$ cat src/rtl/data_cache_arbiter.sv
// Round-robin arbiter sharing the single data-cache BRAM port among NUM_REQ requesters.
// Supports bounded lock bursts and routes read data back to the requester that issued the read.
module data_cache_arbiter #(
  parameter int NUM_REQ      = 4,
  parameter int DATA_WIDTH   = 16,
  parameter int DATA_DEPTH   = 4096,
  parameter int READ_LATENCY = 2,
  parameter int MAX_LOCK     = 4,
  localparam int ADDR_W      = $clog2(DATA_DEPTH)
) (
  input  logic                          clk_in,
  input  logic                          rst_in,
  input  logic [NUM_REQ-1:0]            req_valid_in,
  output logic [NUM_REQ-1:0]            req_ready_out,
  input  logic [NUM_REQ-1:0]            req_we_in,
  input  logic [NUM_REQ-1:0]            req_lock_in,
  input  logic [NUM_REQ*ADDR_W-1:0]     req_addr_in,
  input  logic [NUM_REQ*DATA_WIDTH-1:0] req_wdata_in,
  output logic [NUM_REQ-1:0]            rsp_valid_out,
  output logic [DATA_WIDTH-1:0]         rsp_data_out,
  output logic                          bram_en_out,
  output logic                          bram_we_out,
  output logic [ADDR_W-1:0]             bram_addr_out,
  output logic [DATA_WIDTH-1:0]         bram_din_out,
  input  logic [DATA_WIDTH-1:0]         bram_dout_in
);

  localparam int ID_W  = (NUM_REQ > 1) ? $clog2(NUM_REQ) : 1;
  localparam int CNT_W = (MAX_LOCK > 1) ? $clog2(MAX_LOCK) : 1;
  localparam logic [NUM_REQ-1:0] ONE_HOT_0 = NUM_REQ'(1'b1);

  logic [ID_W-1:0]         ptr_r;
  logic [CNT_W-1:0]        lock_cnt_r;
  logic [ID_W-1:0]         cand_s;
  logic                    take_s;
  logic                    grant_vld_s;
  logic                    grant_ok_s;
  logic [ID_W-1:0]         grant_id_s;
  logic [CNT_W-1:0]        eff_cnt_s;
  logic                    keep_s;
  logic [READ_LATENCY-1:0] pipe_vld_r;
  logic [ID_W-1:0]         pipe_id_r [READ_LATENCY];
  logic [NUM_REQ-1:0]      rsp_valid_r;
  logic [DATA_WIDTH-1:0]   rsp_data_r;

  // Modular increment of a requester index without relying on power-of-two wrap.
  function automatic logic [ID_W-1:0] wrap_add(input logic [ID_W-1:0] base, input int unsigned off);
    int unsigned sum;
    sum = 32'(base) + off;
    if (sum >= 32'(NUM_REQ)) begin
      sum = sum - 32'(NUM_REQ);
    end else begin
      sum = sum;
    end
    return sum[ID_W-1:0];
  endfunction

  // Search requesters starting at ptr; first valid one wins.
  always_comb begin
    grant_vld_s = 1'b0;
    grant_id_s  = '0;
    cand_s      = '0;
    take_s      = 1'b0;
    for (int k = 0; k < NUM_REQ; k++) begin
      cand_s      = wrap_add(ptr_r, unsigned'(k));
      take_s      = ~grant_vld_s & req_valid_in[cand_s];
      grant_id_s  = take_s ? cand_s : grant_id_s;
      grant_vld_s = grant_vld_s | take_s;
    end
  end

  // Grant and BRAM port mux; reset forces the port idle even with requests pending.
  always_comb begin
    grant_ok_s    = grant_vld_s & rst_in;
    req_ready_out = grant_ok_s ? (ONE_HOT_0 << grant_id_s) : '0;
    bram_en_out   = grant_ok_s;
    bram_we_out   = grant_ok_s & req_we_in[grant_id_s];
    bram_addr_out = req_addr_in[grant_id_s*ADDR_W +: ADDR_W];
    bram_din_out  = req_wdata_in[grant_id_s*DATA_WIDTH +: DATA_WIDTH];
    // A running lock count only belongs to the requester currently holding ptr.
    eff_cnt_s     = (grant_id_s == ptr_r) ? lock_cnt_r : '0;
    keep_s        = req_lock_in[grant_id_s] & ((32'(eff_cnt_s) + 32'd1) < 32'(MAX_LOCK));
  end

  // Priority pointer and lock burst counter.
  always_ff @(posedge clk_in or negedge rst_in) begin
    if (!rst_in) begin
      ptr_r      <= '0;
      lock_cnt_r <= '0;
    end else if (grant_ok_s) begin
      if (keep_s) begin
        ptr_r      <= grant_id_s;
        lock_cnt_r <= eff_cnt_s + CNT_W'(1'b1);
      end else begin
        ptr_r      <= wrap_add(grant_id_s, 32'd1);
        lock_cnt_r <= '0;
      end
    end else begin
      ptr_r      <= ptr_r;
      lock_cnt_r <= lock_cnt_r;
    end
  end

  // Read tag pipeline aligned with the BRAM read latency.
  always_ff @(posedge clk_in or negedge rst_in) begin
    if (!rst_in) begin
      pipe_vld_r <= '0;
      for (int i = 0; i < READ_LATENCY; i++) begin
        pipe_id_r[i] <= '0;
      end
    end else begin
      pipe_vld_r[0] <= grant_ok_s & ~bram_we_out;
      pipe_id_r[0]  <= grant_id_s;
      for (int i = 1; i < READ_LATENCY; i++) begin
        pipe_vld_r[i] <= pipe_vld_r[i-1];
        pipe_id_r[i]  <= pipe_id_r[i-1];
      end
    end
  end

  // Registered response strobe; data holds between responses.
  always_ff @(posedge clk_in or negedge rst_in) begin
    if (!rst_in) begin
      rsp_valid_r <= '0;
      rsp_data_r  <= '0;
    end else if (pipe_vld_r[READ_LATENCY-1]) begin
      rsp_valid_r <= ONE_HOT_0 << pipe_id_r[READ_LATENCY-1];
      rsp_data_r  <= bram_dout_in;
    end else begin
      rsp_valid_r <= '0;
      rsp_data_r  <= rsp_data_r;
    end
  end

  assign rsp_valid_out = rsp_valid_r;
  assign rsp_data_out  = rsp_data_r;

endmodule
$ cat config.mk
export PLATFORM = ihp-sg13g2
export DESIGN_NAME = data_cache_arbiter
export DESIGN_NICKNAME = d
export VERILOG_FILES = /design/src/rtl/data_cache_arbiter.sv
export SDC_FILE = /design/constraint.sdc
export NUM_CORES = 1
export LEC_CHECK = 0
export ABC_AREA = 1
export BUFFER_PORTS_ARGS = -buffer_cell sg13g2_buf_2
export CORE_AREA = 24 24 117 120
export DETAILED_ROUTE_END_ITERATION = 7
export DIE_AREA = 0 0 141 144
export PLACE_DENSITY = 0.83
export SLEW_MARGIN = 10
export SYNTH_ARGS = -nofsm -noshare
export SYNTH_HDL_FRONTEND = slang
export SYNTH_SLANG_ARGS = --single-unit
$ cat constraint.sdc
create_clock -name clk_in -period 4.04 [get_ports clk_in]
set_input_delay 0.202 -clock clk_in [delete_from_list [all_inputs] [get_ports clk_in]]
set_output_delay 0.202 -clock clk_in [all_outputs]
set_load 0.1 [all_outputs]
Yosys cells after proc, flatten, opt, wreduce, memory -nomap -nowiden
Cells that the tools add are included.
Widths: inputs -> output; s select.
{"block": "totals", "reg_bits": 30, "in_bits": 142, "out_inout_bits": 54, "elab_cells": 75}
{"block": "op_classes", "addsub": 11, "mul": 1, "n_lt_le_gt_ge": 11, "n_eq_ne": 1, "shift": 4, "mux": 26, "bitwise": 14}
{"op": "$shiftx 64x7->16", "n": 1}
{"op": "$shiftx 48x7->12", "n": 1}
{"op": "$mux 2", "n": 12}
{"op": "$lt 2x3->1 const B", "n": 5}
{"op": "$bmux 1 s2", "n": 6}
{"op": "$ge 3x3->1 const B", "n": 4}
{"op": "$sub 2x1->2 const B", "n": 5}
{"op": "$add 2x1->3 const B", "n": 3}
{"op": "$mux 4", "n": 2}
{"op": "$shl 1x2->4 const A", "n": 2}
{"op": "$and 1x1->1", "n": 7}
{"op": "$add 2x2->3 const B", "n": 2}
{"op": "$mux 1", "n": 6}
{"op": "$mul 2x2->4 const B", "n": 1}
{"op": "$not 1->1", "n": 4}
{"op": "$ge 2x3->1 const B", "n": 1}
{"op": "$lt 3x3->1 const B", "n": 1}
{"op": "$or 1x1->1", "n": 3}
{"op": "$add 2x1->2 const B", "n": 1}
{"op": "$eq 2x2->1", "n": 1}

Longest topological paths before layout
{"block": "logic_depth", "ltp_word": 19, "ltp_mapped": 18, "ltp_nobuf": 18}

Worst setup path after synthesis
No wires, ideal clock.
{"block": "synth_path", "path_type": "reg2out", "startpoint": "register ptr_r[0]", "endpoint": "output req_ready_out[2]", "arrival_time_ps": 2598, "required_ps": 3838, "path_slack_ps": 1240, "stages_incl_launch_ff": 8, "n_path_buf": 1, "path_cell_list": "dfrbpq_1 -> buf_8 -> nand2_1 -> nand2_1 -> nor2_1 -> a21oi_1 -> inv_1 -> nor3_1"}
{"block": "synth_between", "elab_chain_cells": 15, "word_cells_on_any_way": 39, "cone_classes": "add/sub: 7; order compare: 4; shift: 1; mux: 17; bitwise: 10"}
{"element": "start, declared", "line": "32", "text": "logic [ID_W-1:0] ptr_r;"}
{"element": "start signal, assigned", "line": "92", "text": "ptr_r <= grant_id_s;"}
{"element": "start signal, assigned", "line": "95", "text": "ptr_r <= wrap_add(grant_id_s, 32'd1);"}
{"element": "start signal, assigned", "line": "99", "text": "ptr_r <= ptr_r;"}
{"element": "$add 2x1->3, or another cell as far along", "line": "49", "text": "sum = 32'(base) + off;"}
{"element": "$ge 3x3->1, or another cell as far along", "line": "50", "text": "if (sum >= 32'(NUM_REQ)) begin"}
{"element": "$mux 2 or $bmux 1 s2 (tied branches)", "line": "50, 66"}
{"element": "$bmux 1 s2 or $mux 1 (tied branches)", "line": "66", "text": "take_s = ~grant_vld_s & req_valid_in[cand_s];"}
{"element": "$mux 1 (not written as such) or $not 1->1 (tied branches)", "line": "66"}
{"element": "$and 1x1->1", "line": "66"}
{"element": "$or 1x1->1", "line": "68", "text": "grant_vld_s = grant_vld_s | take_s;"}
{"element": "$not 1->1", "line": "66"}
{"element": "$and 1x1->1", "line": "66"}
{"element": "$or 1x1->1", "line": "68"}
{"element": "$not 1->1", "line": "66"}
{"element": "$and 1x1->1", "line": "66"}
{"element": "$or 1x1->1 *", "line": "68"}
{"element": "$and 1x1->1 *", "line": "74", "text": "grant_ok_s = grant_vld_s & rst_in;"}
{"element": "net bram_en_out", "line": "21", "text": "output logic bram_en_out,"}
{"element": "$mux 4 *", "line": "75", "text": "req_ready_out = grant_ok_s ? (ONE_HOT_0 << grant_id_s) : '0;"}
{"element": "end, declared", "line": "14", "text": "output logic [NUM_REQ-1:0] req_ready_out,"}
Mark *: on every way through the listed nets, which the timed path passes. The rest lies on a longest branch. The select of a mux whose other input is x is not followed.

Worst setup path after layout
{"block": "layout_path", "startpoint": "register ptr_r[0]", "endpoint": "output bram_din_out[13]"}
{"block": "layout_between", "elab_chain_cells": 14, "word_cells_on_any_way": 36, "cone_classes": "add/sub: 7; order compare: 4; shift: 1; mux: 16; bitwise: 8"}
{"element": "$add 2x1->3, or another cell as far along", "line": "49"}
{"element": "$ge 3x3->1, or another cell as far along", "line": "50"}
{"element": "$mux 2 or $bmux 1 s2 (tied branches)", "line": "50, 66"}
{"element": "$bmux 1 s2 or $mux 1 (tied branches)", "line": "66"}
{"element": "$mux 1 (not written as such) or $not 1->1 (tied branches)", "line": "66"}
{"element": "$and 1x1->1", "line": "66"}
{"element": "$or 1x1->1", "line": "68"}
{"element": "$not 1->1", "line": "66"}
{"element": "$and 1x1->1", "line": "66"}
{"element": "$or 1x1->1", "line": "68"}
{"element": "$not 1->1", "line": "66"}
{"element": "$and 1x1->1", "line": "66"}
{"element": "$mux 2 *", "line": "67", "text": "grant_id_s = take_s ? cand_s : grant_id_s;"}
{"element": "net grant_id_s[0]", "line": "38", "text": "logic [ID_W-1:0] grant_id_s;"}
{"element": "$shiftx 64x7->16 *", "line": "79", "text": "bram_din_out = req_wdata_in[grant_id_s*DATA_WIDTH +: DATA_WIDTH];"}
{"element": "end, declared", "line": "24", "text": "output logic [DATA_WIDTH-1:0] bram_din_out,"}
Marked as above.

==> impl_metrics.py <==
metrics = {
    "grt": {
        "grt.overflow.total": 0,
        "grt_use_total_pct": 9.73,
        "grt_pass1_vias": 2740,
        "grt_max_degree": 9,
        "grt_pass1_wl_um": 21300,
        "antenna_found_initial": 0,
    },
    "clocking": {
        "cts_tree": "done",
        "clkTransAtPathRegs_ns": 0.04,
        "postCtsHoldBufs": 0,
        "post_cts_resized": 0,
        "clock_latency_ns": 0.21,
        "htreeDepth": 3,
        "cts.sinks": 30,
        "cts_buffers": 9,
        "root_buffer": "buf_4",
        "post-cts-setup-buffers": 0,
        "clockBufferDepth": 2,
    },
    "finish": {
        "nNetsFinal": 616,
        "fillers": 441,
        "diodes": 0,
        "area_growth_pct": 49.8,
        "drive_gt1_share_pct": 46.2,
    },
    "timing": {
        "fin_worst_skew_ns": 0.00488,
        "setup_tns_ns": 0,
        "finalCritPeriodShare_pct": 67.5,
        "drv_fanout": 0,
        "slew_headroom_pct": 86.5,
        "layout_min_cycle_time_ns": 2.73,
        "grt_setup_unrepaired": "no",
        "setup_viol": 0,
        "finalHoldViolCount": 0,
        "tightest_slew_ns": 0.338,
        "holdWs_ns": 0.186,
        "fmax_mhz": 367,
        "slew_viol_final": 0,
    },
    "synth": {
        "synth_top_area_share_pct": 39.3,
        "post-synth-top-count-cell": "a22oi_1",
        "netlist_area_um2": 3740,
        "synthTopCellsByArea": "dfrbpq_1 39%, a22oi_1 17%, nand2_1 11%",
        "synth_cell_types": 25,
        "synth.yosys.seq_area_share_pct": 39.3,
        "synthFlopType": "dfrbpq_1",
        "synth_area_leader_cell": "dfrbpq_1",
        "synthCells": 262,
        "syn_avg_cell_area_um2": 14.3,
        "syn_nets": 404,
        "synth_commonest_cells": "59 x a22oi_1, 55 x nand2_1, 30 x dfrbpq_1",
        "yosysWarnings": 1,
        "synth-seq-cells": 30,
    },
    "place": {
        "gp_congestion": 0.719,
        "placement.io_buffers": 195,
        "dp_hpwl_um": 13200,
    },
    "floorplanning": {
        "die_h_um": 144,
        "initial_core_util_pct": 44.5,
        "die_w_um": 141,
        "die-area_um2": 20300,
        "io_pins": 196,
        "taps": 0,
        "rows": 24,
        "core_um2": 8400,
    },
    "route": {
        "post_drt_wl_per_cell_um": 31.5,
        "drc_errors": 0,
        "first_pass_iters": 4,
        "routed_wirelength_um": 14900,
        "routed-via-count": 2730,
        "drt_iter0_markers": 220,
        "avgViaCountPerCell": 5.76,
        "final_antenna_net_count": 0,
    },
    "flow_run": {
        "drv_cap": 0,
    },
    "critical_path": {
        "critPathRequiredTime_ns": 3.84,
        "worstPathArrival_ns": 2.52,
        "startpoint_type": "flop",
        "endpoint_kind": "output pin",
        "critPathKind": "reg -> out",
        "critPathMaxFanout": 8,
        "r2r_setup_slack_ns": 2.01,
    },
    "run_status": {
        "outcome": "finished, final reports clean",
    },
    "min_path": {
        "hp-class": "in -> reg",
    },
}
layout make-up:
class | instances | area [um^2] | share of cell area [%]
Sequential cell | 30 | 1470 | 26.2
Inverter | 21 | 116 | 2.07
Clock inverter | 2 | 10.9 | 0.194
Multi-Input combinational cell | 196 | 1960 | 34.9
Timing Repair Buffer | 216 | 1920 | 34.3
Clock buffer | 9 | 131 | 2.33
metal layers:
metal	GRT usage, %	up-vias	routed length, um
Metal4	0.442	0	573
Metal1	-	1376	-
Metal2	22.4	1251	7120
Metal3	16.6	103	7250
Metal5	0	-	0
flip-flops by register name, indices dropped and copies added (netlist names):
signal / flops
lock_cnt_r: 2
pipe_id_r: 4
pipe_vld_r: 2
ptr_r: 2
rsp_data_out: 16
rsp_valid_out: 4
placed cells by master (no fill, tap or decap), types with 3 or more instances in the layout:
cell      synthesis  routed
dfrbpq_1         30      30
buf_2             4     195
a22oi_1          59      59
nand2_1          55      55
and2_1            3       3
mux2_1           17      17
nor2_1           19      19
o21ai_1           4       4
nand3_1           8       8
nor2_2            5       5
buf_1             2      21
inv_1            20      22
nor3_1           10      10
nand2_2           6       6
buf_4             7       9
logic make-up after synthesis:
kind of cell	Yosys count	share of synthesized area, %
AND/OR/NAND/NOR	111	24.2
AO/OA/AOI/OAI	66	19.1
XOR/XNOR	2	0.776
flip-flops	30	39.3
buffers and inverters	36	8.44
multiplexers	17	8.25
worst max-delay path, cell delays in order (launching register included):
cell,delay (ns)
dfrbpq_1,0.25
buf_1,0.19
inv_2,0.12
nand2_1,0.05
nand2_1,0.07
nor2_1,0.09
nor2_1,0.08
nand2_1,0.07
nand2_1,0.06
nor2b_1,0.11
nor2_2,0.11
nor2_1,0.27
buf_1,0.23
buf_1,0.21
a22oi_1,0.13
nand2_1,0.06
buf_2,0.22
through the flow:
stage / cells / instance area, um^2 / util, % / worst slack (ns)
final: 474 / 5600 / 66.7 / 1.31
after global routing: 474 / 5600 / 66.7 / 1.10
after CTS: 474 / 5600 / 66.7 / 1.39
after detailed placement: 463 / 5460 / 65.0 / 1.63
after global placement: 463 / 5460 / 65.0 / 1.72
after floorplan: 262 / 3740 / - / 1.24
path summary, 6_finish.rpt:
| path | endpoint | cells after the start | startpoint |
|---|---|---|---|
| setup / recovery | bram_din_out[13] | 16 | ptr_r[0] |
| min in group asynchronous | rsp_data_out[10] | 1 | rst_in |
| hold / removal | rsp_data_out[10] | 2 | bram_dout_in[10] |
| setup reg to reg | pipe_vld_r[0] | 13 | ptr_r[0] |
| hold reg to reg | pipe_vld_r[1] | 0 | pipe_vld_r[0] |
| max in group asynchronous | rsp_data_out[5] | 4 | rst_in |
Power is left out: the tool's default activity adds up to more than one toggle a clock period on the data nets, which glitch-free logic cannot reach.
